===== src/rtl/ram_sp_arb_pkg.sv =====
// Shared constants for the single-port RAM arbiter: FSM state encoding and requester ids.
package ram_sp_arb_pkg;

    localparam logic ST_SWEEP = 1'b1;
    localparam logic ST_SERVE = 1'b0;

    localparam logic REQ0 = 1'b0;
    localparam logic REQ1 = 1'b1;

    localparam int NUM_REQ = 2;

    typedef enum logic {
        SERVE = ST_SERVE,
        SWEEP = ST_SWEEP
    } state_e;

endpackage


===== src/rtl/ram_sp_arb_rr.sv =====
// Two-input round-robin grant: one-hot grant, pointer moves to the loser after each grant.
module rr_arb2
    import ram_sp_arb_pkg::*;
(
    input  logic       clock,
    input  logic       reset,
    input  logic [1:0] valid,
    input  logic       enable,
    output logic [1:0] grant
);

    logic ptr;

    always_comb begin
        grant = 2'b00;
        if (enable) begin
            if (valid == 2'b11)
                grant = (ptr == REQ1) ? 2'b10 : 2'b01;
            else
                grant = valid;
        end
    end

    always_ff @(posedge clock) begin
        if (reset)
            ptr <= REQ0;
        else if (|grant)
            ptr <= grant[0] ? REQ1 : REQ0;
    end

endmodule


===== src/rtl/ram_sp_arb.sv =====
// Round-robin sequencer for one single-port RAM with post-reset / on-demand init sweep.
// Define RAM_SP_ARB_PERF_EN to add the saturating conflict_cnt_out contention counter.
module ram_sp_arb
    import ram_sp_arb_pkg::*;
#(
    parameter int                  DATAWIDTH = 64,
    parameter int                  INDEXSIZE = 256,
    parameter int                  LOGINDEX  = 8,
    parameter logic [DATAWIDTH-1:0] INITVALUE = '0
) (
    input  logic                 clock,
    input  logic                 reset,
    input  logic                 clear_in,
    output logic                 busy_out,
    input  logic                 req0_valid_in,
    input  logic                 req0_we_in,
    input  logic [LOGINDEX-1:0]  req0_index_in,
    input  logic [DATAWIDTH-1:0] req0_data_in,
    output logic                 req0_ready_out,
    output logic                 rsp0_valid_out,
    output logic [DATAWIDTH-1:0] rsp0_data_out,
    input  logic                 req1_valid_in,
    input  logic                 req1_we_in,
    input  logic [LOGINDEX-1:0]  req1_index_in,
    input  logic [DATAWIDTH-1:0] req1_data_in,
    output logic                 req1_ready_out,
    output logic                 rsp1_valid_out,
    output logic [DATAWIDTH-1:0] rsp1_data_out,
    output logic                 ram_we_out,
    output logic [LOGINDEX-1:0]  ram_index_out,
    output logic [DATAWIDTH-1:0] ram_data_out,
    input  logic [DATAWIDTH-1:0] ram_rdata_in
`ifdef RAM_SP_ARB_PERF_EN
    ,
    output logic [31:0]          conflict_cnt_out
`endif
);

    localparam logic [LOGINDEX:0] SWEEP_LAST = (LOGINDEX+1)'(INDEXSIZE-1);
    localparam logic [LOGINDEX:0] CNT_ONE    = (LOGINDEX+1)'(1);

    state_e                                   state;
    logic [LOGINDEX:0]                        sweep_cnt;
    logic [NUM_REQ-1:0]                       req_valid, req_we, grant, rsp_vld;
    logic [NUM_REQ-1:0][LOGINDEX-1:0]         req_index;
    logic [NUM_REQ-1:0][DATAWIDTH-1:0]        req_data, rsp_data;
    logic                                     gid, arb_en;

    assign req_valid = {req1_valid_in, req0_valid_in};
    assign req_we    = {req1_we_in,    req0_we_in};
    assign req_index = {req1_index_in, req0_index_in};
    assign req_data  = {req1_data_in,  req0_data_in};

    // clear_in beats any request in the same cycle
    assign arb_en = !reset && (state == SERVE) && !clear_in;

    rr_arb2 u_arb (
        .clock  (clock),
        .reset  (reset),
        .valid  (req_valid),
        .enable (arb_en),
        .grant  (grant)
    );

    assign gid            = grant[1] ? REQ1 : REQ0;
    assign req0_ready_out = grant[0];
    assign req1_ready_out = grant[1];
    assign busy_out       = (state == SWEEP);

    always_comb begin
        ram_we_out    = 1'b0;
        ram_index_out = '0;
        ram_data_out  = '0;
        if (!reset) begin
            if (state == SWEEP) begin
                ram_we_out    = 1'b1;
                ram_index_out = sweep_cnt[LOGINDEX-1:0];
                ram_data_out  = INITVALUE;
            end else if (|grant) begin
                ram_we_out    = req_we[gid];
                ram_index_out = req_index[gid];
                ram_data_out  = req_data[gid];
            end
        end
    end

    always_ff @(posedge clock) begin
        if (reset) begin
            state     <= SWEEP;
            sweep_cnt <= '0;
            rsp_vld   <= '0;
            rsp_data  <= '0;
        end else begin
            rsp_vld <= grant & ~req_we;
            for (int i = 0; i < NUM_REQ; i++)
                if (grant[i] && !req_we[i])
                    rsp_data[i] <= ram_rdata_in;
            case (state)
                SWEEP: begin
                    sweep_cnt <= sweep_cnt + CNT_ONE;
                    if (sweep_cnt == SWEEP_LAST)
                        state <= SERVE;
                end
                default: begin
                    if (clear_in) begin
                        state     <= SWEEP;
                        sweep_cnt <= '0;
                    end
                end
            endcase
        end
    end

    assign rsp0_valid_out = rsp_vld[0];
    assign rsp1_valid_out = rsp_vld[1];
    assign rsp0_data_out  = rsp_data[0];
    assign rsp1_data_out  = rsp_data[1];

`ifdef RAM_SP_ARB_PERF_EN
    logic [31:0] conflict_cnt;

    always_ff @(posedge clock) begin
        if (reset)
            conflict_cnt <= '0;
        else if (state == SERVE && !clear_in && (&req_valid) && conflict_cnt != '1)
            conflict_cnt <= conflict_cnt + 32'd1;
    end

    assign conflict_cnt_out = conflict_cnt;
`endif

endmodule


===== config.mk =====
export PLATFORM = asap7
export DESIGN_NAME = ram_sp_arb
export DESIGN_NICKNAME = d
export VERILOG_FILES = /design/src/rtl/ram_sp_arb_pkg.sv /design/src/rtl/ram_sp_arb_rr.sv /design/src/rtl/ram_sp_arb.sv
export SDC_FILE = /design/constraint.sdc
export NUM_CORES = 1
export LEC_CHECK = 0
export ABC_AREA = 1
export BUFFER_PORTS_ARGS = -buffer_cell BUFx4_ASAP7_75t_R
export CORE_MARGIN = 1.2
export CORE_UTILIZATION = 40
export CORNER = WC
export DETAILED_ROUTE_END_ITERATION = 6
export PLACE_DENSITY = 0.69
export SLEW_MARGIN = 15
export SYNTH_ARGS = -nofsm -noshare
export SYNTH_HDL_FRONTEND = slang
export SYNTH_SLANG_ARGS = --single-unit

===== constraint.sdc =====
# times in ps, capacitances in fF
create_clock -name clock -period 730 [get_ports clock]
set_input_delay 182.5 -clock clock [delete_from_list [all_inputs] [get_ports clock]]
set_output_delay 182.5 -clock clock [all_outputs]
set_load 2 [all_outputs]

===== asap7_excerpts/config.mk =====
# Excerpt of asap7/config.mk
# A value set with ?= is a default, which the design's own settings replace.
export DONT_USE_CELLS          = *x1p*_ASAP7* *xp*_ASAP7*
export DONT_USE_CELLS          += SDF* ICG*
export MIN_ROUTING_LAYER       ?= M2
export MIN_CLK_ROUTING_LAYER   ?= M4
export MAX_ROUTING_LAYER       ?= M7

===== asap7_excerpts/tech.lef =====
# Excerpt of asap7/lef/asap7_tech_1x_201209.lef
LAYER M1
  TYPE ROUTING ;
  DIRECTION VERTICAL ;
  PITCH 0.036 ;
  WIDTH 0.018 ;
END M1
LAYER M2
  TYPE ROUTING ;
  DIRECTION HORIZONTAL ;
  WIDTH 0.018 ;
  PITCH 0.045 0.036 ;
END M2
LAYER M3
  TYPE ROUTING ;
  DIRECTION VERTICAL ;
  PITCH 0.036 ;
  WIDTH 0.018 ;
END M3
LAYER M4
  TYPE ROUTING ;
  DIRECTION HORIZONTAL ;
  PITCH 0.048 ;
  WIDTH 0.024 ;
END M4
LAYER M5
  TYPE ROUTING ;
  DIRECTION VERTICAL ;
  PITCH 0.048 ;
  WIDTH 0.024 ;
END M5
LAYER M6
  TYPE ROUTING ;
  DIRECTION HORIZONTAL ;
  PITCH 0.064 ;
  WIDTH 0.032 ;
END M6
LAYER M7
  TYPE ROUTING ;
  DIRECTION VERTICAL ;
  PITCH 0.064 ;
  WIDTH 0.032 ;
  TYPE ROUTING ;
  DIRECTION VERTICAL ;
END M7
# Excerpt of asap7/lef/asap7sc7p5t_28_R_1x_220121a.lef
SITE asap7sc7p5t
  CLASS CORE ;
  SIZE 0.054 BY 0.270 ;
END asap7sc7p5t

===== asap7_excerpts/setRC.tcl =====
# Excerpt of asap7/setRC.tcl
# Resistance in kohm and capacitance in fF, per um of wire. Final timing uses extracted values instead.
set_layer_rc -layer M2 -resistance 4.62311E-02 -capacitance 1.84542E-01
set_layer_rc -layer M3 -resistance 3.63251E-02 -capacitance 1.53955E-01
set_layer_rc -layer M4 -resistance 2.03083E-02 -capacitance 1.89434E-01
set_layer_rc -layer M5 -resistance 1.93005E-02 -capacitance 1.71593E-01
set_layer_rc -layer M6 -resistance 1.18619E-02 -capacitance 1.76146E-01
set_layer_rc -layer M7 -resistance 1.25311E-02 -capacitance 1.47030E-01
set_wire_rc -signal -resistance 3.23151E-02 -capacitance 1.73323E-01
set_wire_rc -clock -resistance 5.13971E-02 -capacitance 1.44549E-01

===== asap7_excerpts/cells.lib =====
/* Excerpt of the cell library that the flow read, with its values unchanged. Cells: for some kinds
   of gate, the type with the most total area after synthesis of run 1. Some cells of the worst
   setup path after layout of run 1 are included. Delay tables are given for some arcs of that path,
   cut to the rows and columns near its slews and loads. Where several tables fit an arc's edges,
   the slowest sets its delay; tables that set no delay on this path are left out. Further tables
   are examples, with their first few index points only. Units and nominal conditions, the same in
   each file, are given once. Everything else is left out. */
/* asap7/lib/NLDM/asap7sc7p5t_AO_RVT_SS_nldm_211120.lib.gz */
library (asap7sc7p5t_AO_RVT_SS_nldm_211120) {
  delay_model : table_lookup;
  capacitive_load_unit (1,ff);
  leakage_power_unit : "1pW";
  time_unit : "1ps";
  voltage_unit : "1V";
  nom_temperature : 100;
  nom_voltage : 0.63;
  operating_conditions (PVT_0P63V_100C) {
    process : 1;
    temperature : 100;
    voltage : 0.63;
  }
  lu_table_template (delay_template_7x7_x1) {
    variable_1 : input_net_transition;
    variable_2 : total_output_net_capacitance;
  }
  cell (AOI21x1_ASAP7_75t_R) {
    area : 0.11664;
    pin (Y) {
      direction : output;
      function : "(!A1 * !B) + (!A2 * !B)";
      timing () {
        related_pin : "B";
        timing_sense : negative_unate;
        timing_type : combinational;
        when : "(A1 * !A2)";
        cell_rise (delay_template_7x7_x1) {
          index_1 ("20, 40");
          index_2 ("0.72, 1.44, 2.88");
          values ( \
            "19.4792, 24.1901, 33.5064", \
            "24.5949, 30.3571, 39.7861" \
          );
        }
      }
    }
    pin (A1) {
      direction : input;
      capacitance : 1.02945;
    }
    pin (A2) {
      direction : input;
      capacitance : 0.885352;
    }
    pin (B) {
      direction : input;
      capacitance : 1.06635;
    }
  }
}
/* asap7/lib/NLDM/asap7sc7p5t_INVBUF_RVT_SS_nldm_220122.lib.gz */
library (asap7sc7p5t_INVBUF_RVT_SS_nldm_211120) {
  lu_table_template (delay_template_7x7_x1) {
    variable_1 : input_net_transition;
    variable_2 : total_output_net_capacitance;
  }
  cell (BUFx6f_ASAP7_75t_R) {
    area : 0.1458;
    pin (Y) {
      direction : output;
      function : "A";
      timing () {
        related_pin : "A";
        timing_sense : positive_unate;
        timing_type : combinational;
        cell_fall (delay_template_7x7_x1) {
          index_1 ("20, 40, 80, 160");
          index_2 ("11.52, 23.04, 46.08");
          values ( \
            "37.8381, 47.8333, 66.8814", \
            "44.7122, 54.6717, 73.7153", \
            "55.4354, 65.6246, 84.6795", \
            "69.599, 80.1976, 99.4632" \
          );
        }
      }
    }
    pin (A) {
      direction : input;
      capacitance : 1.11924;
    }
  }
  cell (INVx1_ASAP7_75t_R) {
    area : 0.04374;
    leakage_power () {
      value : 707.158;
    }
    pin (Y) {
      direction : output;
      function : "!A";
      timing () {
        related_pin : "A";
        timing_sense : negative_unate;
        timing_type : combinational;
        cell_fall (delay_template_7x7_x1) {
          index_1 ("10, 20, 40");
          index_2 ("1.44, 2.88, 5.76");
          values ( \
            "13.475, 20.5114, 34.4091", \
            "17.2632, 24.2587, 38.2193", \
            "23.5335, 31.9242, 45.8725" \
          );
        }
      }
    }
    pin (A) {
      direction : input;
      capacitance : 0.578766;
    }
  }
}
/* asap7/lib/NLDM/asap7sc7p5t_OA_RVT_SS_nldm_211120.lib.gz */
library (asap7sc7p5t_OA_RVT_SS_nldm_211120) {
  lu_table_template (delay_template_7x7_x1) {
    variable_1 : input_net_transition;
    variable_2 : total_output_net_capacitance;
  }
  power_lut_template (power_template_7x7_x1) {
    variable_1 : input_transition_time;
    variable_2 : total_output_net_capacitance;
  }
  cell (OAI21x1_ASAP7_75t_R) {
    area : 0.11664;
    leakage_power () {
      value : 1909.21;
    }
    pin (Y) {
      direction : output;
      function : "(!A1 * !A2) + (!B)";
      timing () {
        related_pin : "A2";
        timing_sense : negative_unate;
        timing_type : combinational;
        cell_fall (delay_template_7x7_x1) {
          index_1 ("20, 40");
          index_2 ("0.72, 1.44, 2.88");
          values ( \
            "14.9205, 18.25, 24.5321", \
            "18.8855, 22.7291, 29.7873" \
          );
        }
      }
      internal_power () {
        related_pin : "B";
        when : "(!A1 * A2)";
        rise_power (power_template_7x7_x1) {
          index_1 ("5, 10");
          index_2 ("0.72, 1.44");
          values ( \
            "0.260313, 0.26357", \
            "0.255686, 0.258936" \
          );
        }
      }
    }
    pin (A1) {
      direction : input;
      capacitance : 1.02824;
    }
    pin (A2) {
      direction : input;
      capacitance : 0.874367;
    }
    pin (B) {
      direction : input;
      capacitance : 1.16756;
    }
  }
}
/* asap7/lib/NLDM/asap7sc7p5t_SEQ_RVT_SS_nldm_220123.lib */
library (asap7sc7p5t_SEQ_RVT_SS_nldm_220123) {
  power_lut_template (passive_power_template_7x1) {
    variable_1 : input_transition_time;
  }
  cell (DFFHQNx1_ASAP7_75t_R) {
    area : 0.2916;
    leakage_power () {
      value : 3148.24;
    }
    pin (QN) {
      direction : output;
      function : "IQN";
    }
    pin (CLK) {
      direction : input;
      capacitance : 0.446638;
      internal_power () {
        when : "(!D * !QN)";
        fall_power (passive_power_template_7x1) {
          index_1 ("5, 10");
          values ( \
            "0.451302, 0.449199" \
          );
        }
      }
    }
    pin (D) {
      direction : input;
      capacitance : 0.524726;
    }
    ff (IQN,IQNN) {
      clocked_on : "CLK";
      next_state : "!D";
    }
  }
}
/* asap7/lib/NLDM/asap7sc7p5t_SIMPLE_RVT_SS_nldm_211120.lib.gz */
library (asap7sc7p5t_SIMPLE_RVT_SS_nldm_211120) {
  lu_table_template (delay_template_7x7_x1) {
    variable_1 : input_net_transition;
    variable_2 : total_output_net_capacitance;
  }
  cell (AND2x2_ASAP7_75t_R) {
    area : 0.08748;
    leakage_power () {
      value : 2258.46;
    }
    pin (Y) {
      direction : output;
      function : "(A * B)";
    }
    pin (A) {
      direction : input;
      capacitance : 0.447496;
    }
    pin (B) {
      direction : input;
      capacitance : 0.490388;
    }
  }
  cell (NAND3x2_ASAP7_75t_R) {
    area : 0.2916;
    pin (Y) {
      direction : output;
      function : "(!A) + (!B) + (!C)";
      timing () {
        related_pin : "B";
        timing_sense : negative_unate;
        timing_type : combinational;
        cell_rise (delay_template_7x7_x1) {
          index_1 ("20, 40, 80");
          index_2 ("2.88, 5.76, 11.52");
          values ( \
            "28.1018, 37.749, 56.4426", \
            "35.4245, 44.7999, 63.8473", \
            "47.8488, 59.6118, 78.7595" \
          );
        }
      }
    }
    pin (A) {
      direction : input;
      capacitance : 2.46724;
    }
    pin (B) {
      direction : input;
      capacitance : 2.40927;
    }
    pin (C) {
      direction : input;
      capacitance : 2.20627;
    }
  }
  cell (NOR2x1_ASAP7_75t_R) {
    area : 0.08748;
    leakage_power () {
      value : 1352.53;
    }
    pin (Y) {
      direction : output;
      function : "(!A * !B)";
    }
    pin (A) {
      direction : input;
      capacitance : 0.940205;
    }
    pin (B) {
      direction : input;
      capacitance : 0.955654;
    }
  }
  cell (NOR2x2_ASAP7_75t_R) {
    area : 0.1458;
    pin (Y) {
      direction : output;
      function : "(!A * !B)";
      timing () {
        related_pin : "B";
        timing_sense : negative_unate;
        timing_type : combinational;
        cell_fall (delay_template_7x7_x1) {
          index_1 ("40, 80");
          index_2 ("2.88, 5.76");
          values ( \
            "25.9905, 34.0992", \
            "35.3628, 46.5631" \
          );
        }
      }
    }
    pin (A) {
      direction : input;
      capacitance : 1.81013;
    }
    pin (B) {
      direction : input;
      capacitance : 1.92722;
    }
  }
}

* The excerpt's cells in the synthesized netlist of run 1
** Instances and area
- DFFHQNx1 :: number 141, total area 41.116 µm²
- OAI21x1 :: number 140, total area 16.330 µm²
- AND2x2 :: number 167, total area 14.609 µm²
- NOR2x1 :: number 111, total area 9.710 µm²
- INVx1 :: number 150, total area 6.561 µm²
- NOR2x2 :: number 32, total area 4.666 µm²
- AOI21x1 :: number 15, total area 1.750 µm²
- BUFx6f :: number 8, total area 1.166 µm²
- NAND3x2 :: number 1, total area 0.292 µm²
- other types (16) :: number 271, total area 26.346 µm²
- all cells :: number 1036, total area 122.545 µm²

* Worst setup path after layout of run 1, arc by arc
Loads are pin plus wire capacitance. Wire resistance can move a delay away from a plain table lookup.
** Launch
- Path kind :: input to output
- Input arrival :: 182.5 ps
** Arc by arc
- BUFx4 :: timing arc A->Y, edges rise->rise, input wire delay 0.0 ps, input transition 0.1 ps, output load 2.89 fF, arc delay 31.8 ps, arrival at the output 214.3 ps
- INVx1 :: timing arc A->Y, edges rise->fall, input wire delay 0.2 ps, input transition 20.8 ps, output load 2.48 fF, arc delay 22.4 ps, arrival at the output 237.0 ps
- NAND3x2 :: timing arc B->Y, edges fall->rise, input wire delay 0.3 ps, input transition 30.0 ps, output load 7.10 fF, arc delay 45.0 ps, arrival at the output 282.3 ps
- NOR2x2 :: timing arc B->Y, edges rise->fall, input wire delay 1.9 ps, input transition 71.0 ps, output load 5.71 fF, arc delay 43.3 ps, arrival at the output 327.5 ps
- BUFx6f :: timing arc A->Y, edges fall->fall, input wire delay 0.1 ps, input transition 46.7 ps, output load 15.91 fF, arc delay 48.2 ps, arrival at the output 375.8 ps
- BUFx3 :: timing arc A->Y, edges fall->fall, input wire delay 5.3 ps, input transition 40.8 ps, output load 8.44 fF, arc delay 50.6 ps, arrival at the output 431.7 ps
- AOI21x1 :: timing arc B->Y, edges fall->rise, input wire delay 1.0 ps, input transition 37.2 ps, output load 1.01 fF, arc delay 26.1 ps, arrival at the output 458.8 ps
- OAI21x1 :: timing arc A2->Y, edges rise->fall, input wire delay 0.1 ps, input transition 35.6 ps, output load 0.70 fF, arc delay 17.9 ps, arrival at the output 476.8 ps
- BUFx4 :: timing arc A->Y, edges fall->fall, input wire delay 0.1 ps, input transition 19.6 ps, output load 2.26 fF, arc delay 43.5 ps, arrival at the output 520.3 ps
** End of the path
- Arrival time :: 520.5 ps
- Data required time :: 547.5 ps
- Slack :: 27.0 ps

==> reports/qor.yml, run 1 <==
sta:
  fin_crit_ps: 703
  tns_ps: 0
  fin_crit_sh: 0.963
  tightest_slew_ps: 249
  hold_viol_final: 0
  worst_slack_ps: 27.0
  timing.slew.headroom: 0.221
  finalSetupViolCount: 0
  finalClockSkew_ps: 8.25
  max_freq_ghz: 1.42
  hold_ws_ps: 85.5
  slew_violations: 0
  rsz0062_at_grt: "no"
layout:
  mostFrequentLayoutCell: "BUFx4"
  antenna_cells: 0
  final_area_um2: 172
  utilization: 0.570
  area_delta_synth_final_pct: 40.1
  nets: 1645
  final_cell_mix: "BUFx4, AND2x2, INVx1, DFFHQNx1, OAI21x1"
  drive_above_1_share: 0.497
place:
  io_buffers: 420
  dp_hpwl_mm: 2.69
  place_congestion: 0.600
  place_area_um2: 165
  place_ws_ps: 13.2
logic_synthesis:
  synthesis.area_um2: 123
  synth_top_area_frac: 0.336
  synth.area.top_cells: "DFFHQNx1, OAI21x1, AND2x2"
  ys_warn_count: 1
  yosysTopAreaCell: "DFFHQNx1"
  yosysUniqueCellTypes: 25
  ys_seq_area_frac: 0.336
  syn_area_per_cell_um2: 0.118
  synth_fp_nets: 1251
  synth_cells: 1036
  ys_ff_latch: 141
worst_setup_path:
  cp_data_required_time_ps: 548
  crit_path_cell_trace: "BUFx4, INVx1, NAND3x2, NOR2x2, BUFx6f, BUFx3, AOI21x1, OAI21x1, BUFx4"
  worst-setup-path-type: "in2out"
  worstRegToRegCells: 8
  cp_slowest_cell: "BUFx3"
  crit_path_frequent_cell: "BUFx4"
  crit_path_end_kind: "primary output"
  crit_buf_inv: 5
  worstPathMaxFanout: 23
  cp.depth: 9
  crit_family: "buffers and inverters"
  crit_path_start_kind: "primary input"
  r2r_setup_slack_ps: 236
  crit_path_max_incr_delay_ps: 51
  critPathArrivalTime_ps: 521
floorplanning:
  row_count: 64
  die_w_um: 19.9
  core-area_um2: 301
  num_io_pins: 421
  start_util: 0.407
  design.die.area_um2: 396
  die_y_um: 19.9
route:
  via_per_inst: 6.19
  wl_m2_mm: 1.16
  drcViolationCount: 0
  routedWlPerCell_um: 2.11
  wl_m3_mm: 1.32
  routed-via-count: 9705
  dr.first_iter.drc_count: 168
  dr.pass1.iters: 2
  wl_m4_um: 383
  routed_wl_mm: 3.31
  ant_nets: 0
global_routing:
  grt_use_total: 0.0985
  grt_overflow: 0
  grt_first_pass_wirelength_mm: 4.97
  grt_start_max_net_pins: 65
  grt_pass1_vias: 9419
hold_path:
  hp-class: "reg2reg"
  hold-path-cell-count: 1
flow_run:
  drv_cap: 0
cts:
  postCtsHoldBufs: 0
  htreeDepth: 4
  clock_path_buffers: 2
  clk_pin_slew_ps: 24
  cts_sinks: 141
  clk_latency_ps: 121
  cts-root-buf: "BUFx4"
  cts_buffers: 17
  tritoncts: "built"
power:
  ir_drop_mv: 1.53
  leakagePower_nw: 3050
  powerDensity_nw_per_um2: 2500
run_status:
  outcome: "finished, final reports clean"
stage by stage:
stage | power, mW | cells
2_1_floorplan | 0.207 | 1036
3_3_place_gp | 0.237 | 1535
3_5_place_dp | 0.237 | 1535
4_1_cts | 0.431 | 1565
5_1_grt | 0.439 | 1569
6_report | 0.428 | 1569
cells in the mapped netlist (all sizes together):
library cell and n:
AND3 7, DFFHQN 141, OR2 1, OAI21 140, NOR3 5, NAND3 2
NAND2 17, AND4 1, INV 153, BUF 75, NOR2 143, AO21 68
AND2 197, AOI21 15, OR3 71
worst register-to-register path: cells and delay by family, from the launching register on:
kind,cells,stage delay [ps]
AOI/OAI and AO/OA,2,84
buffers and inverters,3,169
DFF,1,87
and+or+nand+nor,3,129
repair_timing:
action | in CTS | in global routing
gates resized for setup | 0 | 0
setup endpoints to repair | 0 | 7
setup buffers | 0 | 2
report_power, final:
group / switching, mW / internal, mW
sequential: 0.000434 / 0.181
clock: 0.0755 / 0.121
combinational: 0.0200 / 0.0276
total: 0.0959 / 0.330
routing by layer:
| layer | up-vias | part of all wire | GRT usage |
|---|---|---|---|
| M6 | 0 | 0 | 0 |
| M1 | 3986 | - | - |
| M4 | 338 | 0.12 | 0.0505 |
| M3 | 593 | 0.40 | 0.169 |
| M2 | 4788 | 0.35 | 0.208 |
| M5 | 0 | 0.13 | 0.0620 |
| M7 | - | 0 | 0 |
final timing paths:
kind                              from                       endpoint
max                           clear_in               ram_index_out[1]
min reg2reg  sweep_cnt[5]$_SDFFE_PP0P_      sweep_cnt[5]$_SDFFE_PP0P_
max reg2reg     u_arb.ptr$_SDFFE_PP0P_  rsp0_data_out[7]$_SDFFE_PP0P_
min          sweep_cnt[5]$_SDFFE_PP0P_      sweep_cnt[5]$_SDFFE_PP0P_
flip-flops by register name (all words and copies together), names as in the netlist:
signal	cells
rsp0_data_out	64
sweep_cnt	9
rsp1_data_out	64
u_arb.ptr	1
rsp_vld	2
busy_out	1
kinds of logic after synthesis:
| kind of cell | synth area share |
|---|---|
| AOI/OAI and AO/OA | 0.196 |
| and+or+nand+nor | 0.353 |
| buffers and inverters | 0.116 |
| DFF | 0.336 |
area by class of cell:
type | count | area (um2)
Fill cell | 1626 | 130
Multi-Input combinational cell | 667 | 67.3
Timing Repair Buffer | 450 | 46.5
Sequential cell | 141 | 41.1
Inverter | 153 | 6.82
Clock buffer | 22 | 5.09
Tap cell | 128 | 3.73
Clock inverter | 8 | 1.17
(Power assumes the default switching activity.)
==> run 2: changes to the inputs <==
--- a/config.mk
+++ b/config.mk
@@ -8,10 +8,10 @@
 export ABC_AREA = 1
 export BUFFER_PORTS_ARGS = -buffer_cell BUFx4_ASAP7_75t_R
 export CORE_MARGIN = 1.2
-export CORE_UTILIZATION = 40
+export CORE_UTILIZATION = 50
 export CORNER = WC
 export DETAILED_ROUTE_END_ITERATION = 6
-export PLACE_DENSITY = 0.69
+export PLACE_DENSITY = 0.83
 export SLEW_MARGIN = 15
 export SYNTH_ARGS = -nofsm -noshare
 export SYNTH_HDL_FRONTEND = slang
==> run 2 against run 1 <==
Net effect: register-to-register slack gained 17 ps; count of clock-buffer cells in the layout shrank 1; final cell count shrank 1.2%; global-route usage grew 1.9 points; critical endpoint is now ram_data_out[13].
==> reports/qor.yml, run 2 (synthesis results as in run 1) <==
cts:
  postCtsSetupBuffers: 0
  clk_pin_slew_ps: 24
  cts_sinks: 141
  htreeDepth: 4
  clock_path_buffers: 2
  tritoncts: "built"
  postCtsHoldBufs: 0
  clk_latency_ps: 122
  cts.repair.resized: 0
  cts-root-buf: "BUFx4"
  cts_buffers: 17
route:
  routedWlPerCell_um: 2.10
  dr.first_iter.drc_count: 100
  routed_wl_mm: 3.26
  wl_m2_mm: 1.14
  wl_m4_um: 426
  routed-via-count: 9971
  via_per_inst: 6.43
  wl_m3_mm: 1.36
  ant_nets: 0
  drcViolationCount: 0
  dr.pass1.iters: 3
worst_setup_path:
  crit_family: "buffers and inverters"
  worstPathMaxFanout: 59
  critPathArrivalTime_ps: 525
  crit_start: "clear_in"
  crit_path_cell_trace: "BUFx4, INVx1, NAND3x2, BUFx5, OR3x1, AND2x2, BUFx4"
  cp_data_required_time_ps: 548
  worst-setup-path-type: "in2out"
  crit_path_frequent_cell: "BUFx4"
  crit_path_start_kind: "primary input"
  crit_path_end_kind: "primary output"
  reg2reg_from: "u_arb.ptr$_SDFFE_PP0P_"
  cp_slowest_cell: "BUFx5"
  crit_buf_inv: 4
  crit_path_max_incr_delay_ps: 71
floorplanning:
  num_io_pins: 421
  design.die.area_um2: 326
  die_w_um: 18.1
  die_y_um: 18.1
  row_count: 57
  core-area_um2: 240
  start_util: 0.510
power:
  leakagePower_nw: 3010
  ir_drop_mv: 2.35
  powerDensity_nw_per_um2: 2460
global_routing:
  grt_overflow: 0
  grt_first_pass_wirelength_mm: 4.92
  grt_use_total: 0.118
  grt_pass1_vias: 9378
  grt_start_max_net_pins: 68
sta:
  hold_ws_ps: 85.2
  finalClockSkew_ps: 7.27
  tns_ps: 0
  tightest_slew_ps: 226
  hold_viol_final: 0
  timing.slew.headroom: 0.293
  max_freq_ghz: 1.41
  finalSetupViolCount: 0
  fin_crit_ps: 708
  fin_crit_sh: 0.970
  worst_slack_ps: 22.1
  slew_violations: 0
  rsz0062_at_grt: "no"
layout:
  mostFrequentLayoutCell: "BUFx4"
  drive_above_1_share: 0.495
  final_cell_mix: "BUFx4, AND2x2, INVx1, DFFHQNx1, OAI21x1"
  antenna_cells: 0
  utilization: 0.708
  nets: 1638
  fin_cells: 1550
  area_delta_synth_final_pct: 38.8
hold_path:
  hp-class: "reg2reg"
  hp-start: "sweep_cnt[5]$_SDFFE_PP0P_"
place:
  place_ws_ps: 43.4
  place_congestion: 0.586
  io_buffers: 420
  dp_hpwl_mm: 2.61
  placed_cells: 1516
run_status:
  outcome: "finished, final reports clean"
flow_run:
  drv_cap: 0
## run 2: per-layer routing
metal  global-route usage  vias up  part of all wire
M7                      0        -                 0
M6                      0        0                 0
M5                 0.0617        0              0.10
M4                 0.0614      330              0.13
M3                  0.205      706              0.42
M2                  0.257     4961              0.35
M1                      -     3974                 -
## run 2: path summary, 6_finish.rpt
path | to | slack, ps | cells past startpoint
hold reg to reg | sweep_cnt[5]$_SDFFE_PP0P_ | 85 | 1
setup / recovery | ram_data_out[13] | 22 | 7
setup reg to reg | rsp0_data_out[8]$_SDFFE_PP0P_ | 253 | 8
hold / removal | sweep_cnt[5]$_SDFFE_PP0P_ | 85 | 1
## run 2: power by group
group	internal, mW	leakage (nW)	switching (mW)
Clock	0.108	112	0.0794
Sequential	0.181	354	0.000422
Combinational	0.0275	2550	0.0201
## run 2: area by class of cell
| cell class | instances | area [um2] |
|---|---|---|
| clock inverters | 11 | 1.37 |
| repair buffers | 443 | 45.7 |
| fillers | 1223 | 70.1 |
| inverters | 153 | 6.82 |
| multi-input cells | 667 | 67.3 |
| clock buffers | 21 | 4.43 |
| flip-flops and latches | 141 | 41.1 |
| well taps | 114 | 3.32 |
## run 2: metrics by stage
step	instance area, um2	power [mW]
6_report	170	0.419
5_1_grt	170	0.428
4_1_cts	169	0.420
3_5_place_dp	164	0.237
3_3_place_gp	164	0.237
2_1_floorplan	123	0.207
==> run 3: changes to the inputs <==
--- a/config.mk
+++ b/config.mk
@@ -7,6 +7,7 @@
 export LEC_CHECK = 0
 export ABC_AREA = 1
 export BUFFER_PORTS_ARGS = -buffer_cell BUFx4_ASAP7_75t_R
+export CORE_ASPECT_RATIO = 2
 export CORE_MARGIN = 1.2
 export CORE_UTILIZATION = 50
 export CORNER = WC
==> run 3 against run 2 <==
Net effect: register-to-register slack lost 27 ps; final cell count grew 3.2%; clock skew grew 1.8 ps; final area grew 2.8%; count of clock-buffer cells in the layout grew 1; clock power grew 48%; worst hold slack lost 0.41 ps; total power grew 22%; global-route usage grew 0.38 points; first-iteration DRC count grew 37%; core utilization grew 1.8 points; critical endpoint is now ram_index_out[2]; highest routed layer unchanged.
==> reports/qor.yml, run 3 (synthesis results as in run 1) <==
layout:
  nFillCells: 1286
  nets: 1639
  drive_above_1_share: 0.495
  antenna_cells: 0
  final_cell_mix: "BUFx4, AND2x2, INVx1, DFFHQNx1, OAI21x1"
  mostFrequentLayoutCell: "BUFx4"
  fin_cells: 1599
  final_area_um2: 175
  area_delta_synth_final_pct: 42.7
route:
  routed_wl_mm: 3.37
  via_per_inst: 6.12
  routed-via-count: 9791
  ant_nets: 0
  dr.pass1.iters: 4
  routedWlPerCell_um: 2.11
  drcViolationCount: 0
  dr.first_iter.drc_count: 137
global_routing:
  gr-usage-m3: 0.248
  gr-usage-m2: 0.222
  grt_use_total: 0.121
  grt_start_max_net_pins: 65
  busiest_layer: "M3"
  grt_pass1_vias: 9504
  use_m4: 0.0762
  grt_first_pass_wirelength_mm: 5.11
  grt_overflow: 0
sta:
  max_freq_ghz: 1.42
  hold_viol_final: 0
  tightest_slew_ps: 246
  finalSetupViolCount: 0
  timing.slew.headroom: 0.233
  fin_crit_sh: 0.962
  fin_crit_ps: 703
  slew_violations: 0
  tns_ps: 0
  rsz0062_at_grt: "no"
  finalClockSkew_ps: 9.07
worst_setup_path:
  crit_path_max_incr_delay_ps: 58
  critPathArrivalTime_ps: 520
  reg2reg_to: "rsp0_data_out[61]$_SDFFE_PP0P_"
  crit_buf_inv: 5
  worstPathMaxFanout: 41
  cp_slowest_cell: "INVx2"
  crit_family: "buffers and inverters"
  worstRegToRegCells: 8
  crit_path_cell_trace: "BUFx4, INVx1, NAND3x2, NOR2x2, BUFx6f, INVx2, NOR2x1, OAI21x1, BUFx4"
  crit_path_frequent_cell: "BUFx4"
  worst-setup-path-type: "in2out"
  crit_path_start_kind: "primary input"
  cp_data_required_time_ps: 548
  crit_start: "clear_in"
  r2r_setup_slack_ps: 226
  reg2reg_from: "u_arb.ptr$_SDFFE_PP0P_"
  crit_path_end_kind: "primary output"
hold_path:
  hp-class: "reg2reg"
  hp-start: "sweep_cnt[5]$_SDFFE_PP0P_"
  hold-path-cell-count: 1
  hold_path_end: "sweep_cnt[5]$_SDFFE_PP0P_"
cts:
  postCtsSetupBuffers: 0
  tritoncts: "built"
  cts_sinks: 141
  clock_path_buffers: 2
  cts_buffers: 17
  htreeDepth: 4
  cts.repair.resized: 0
  clk_latency_ps: 113
  clk_pin_slew_ps: 19
  postCtsHoldBufs: 0
  cts-root-buf: "BUFx8"
power:
  power_frac_clock: 0.544
  p_sw_uw: 114
  powerDensity_nw_per_um2: 2920
  internal_power_uw: 393
  comb_power_share: 0.099
  ir_drop_mv: 2.55
  seqPwrFrac: 0.357
  leakagePower_nw: 3090
  power_switching_share: 0.223
floorplanning:
  num_io_pins: 421
  core-area_um2: 241
  die_y_um: 24.5
  die_w_um: 13.5
  start_util: 0.509
  design.die.area_um2: 331
  row_count: 81
place:
  placed_cells: 1567
  place_area_um2: 165
  io_buffers: 420
  dp_hpwl_mm: 2.77
  place_congestion: 0.582
run_status:
  outcome: "finished, final reports clean"
flow_run:
  drv_cap: 0
-- run 3: changes by cell type in the layout (fill, tap and decap cells not counted), moves of 2 or more --
cell | previous run | this run
BUFx10 | 16 | 0
BUFx16f | 2 | 16
INVx5 | 5 | 0
BUFx24 | 2 | 5
BUFx6f | 4 | 7
BUFx5 | 8 | 6
-- run 3: layer usage --
metal,routed length (um),up-vias
M2,970,4967
M1,-,3977
M5,201,0
M3,1610,682
M6,0,0
M7,0,-
M4,588,165
-- run 3: how the worst max path moves through the flow --
stage | cells past startpoint | endpoint
floorplan | 8 | ram_data_out[1]
global placement | 9 | ram_index_out[2]
detailed placement | 9 | ram_index_out[2]
CTS | 9 | ram_index_out[2]
global route | 9 | ram_index_out[1]
finish | 9 | ram_index_out[2]
-- run 3: per-stage QoR --
stage / total power [mW] / utilization / setup slack (ps) / hold WS (ps)
2_1_floorplan: 0.207 / - / 104 / 81.8
3_3_place_gp: 0.237 / 0.686 / 41.5 / 86.2
3_5_place_dp: 0.238 / 0.686 / 36.2 / 85.1
4_1_cts: 0.512 / 0.726 / 36.1 / 85.2
5_1_grt: 0.520 / 0.726 / 12.5 / 87.3
6_report: 0.510 / 0.726 / 27.5 / 84.8
-- run 3: power by group through the flow --
stage | logic [mW] | clock network [mW] | registers [mW]
3_3_place_gp | 0.0499 | 0 | 0.188
4_1_cts | 0.0504 | 0.280 | 0.182
5_1_grt | 0.0522 | 0.286 | 0.182
2_1_floorplan | 0.0193 | 0 | 0.187
3_5_place_dp | 0.0503 | 0 | 0.187
6_report | 0.0504 | 0.277 | 0.182
-- run 3: worst register-to-register path, delay by kind of cell, from the launching register on --
kind                   cells  stage delay, ps
AO/OA/AOI/OAI              1              50
buffers and inverters      3             172
flip-flops                 1              85
AND/OR/NAND/NOR            4             172
-- run 3: final cells by class --
type / instances / area, um2 / share of cell area
multi-input combinational: 667 / 67.3 / 0.385
timing repair buffer: 444 / 45.4 / 0.260
sequential: 141 / 41.1 / 0.235
clock buffer: 22 / 7.49 / 0.0429
inverter: 153 / 6.82 / 0.0390
tap: 162 / 4.72 / 0.0270
clock inverter: 10 / 1.97 / 0.0113
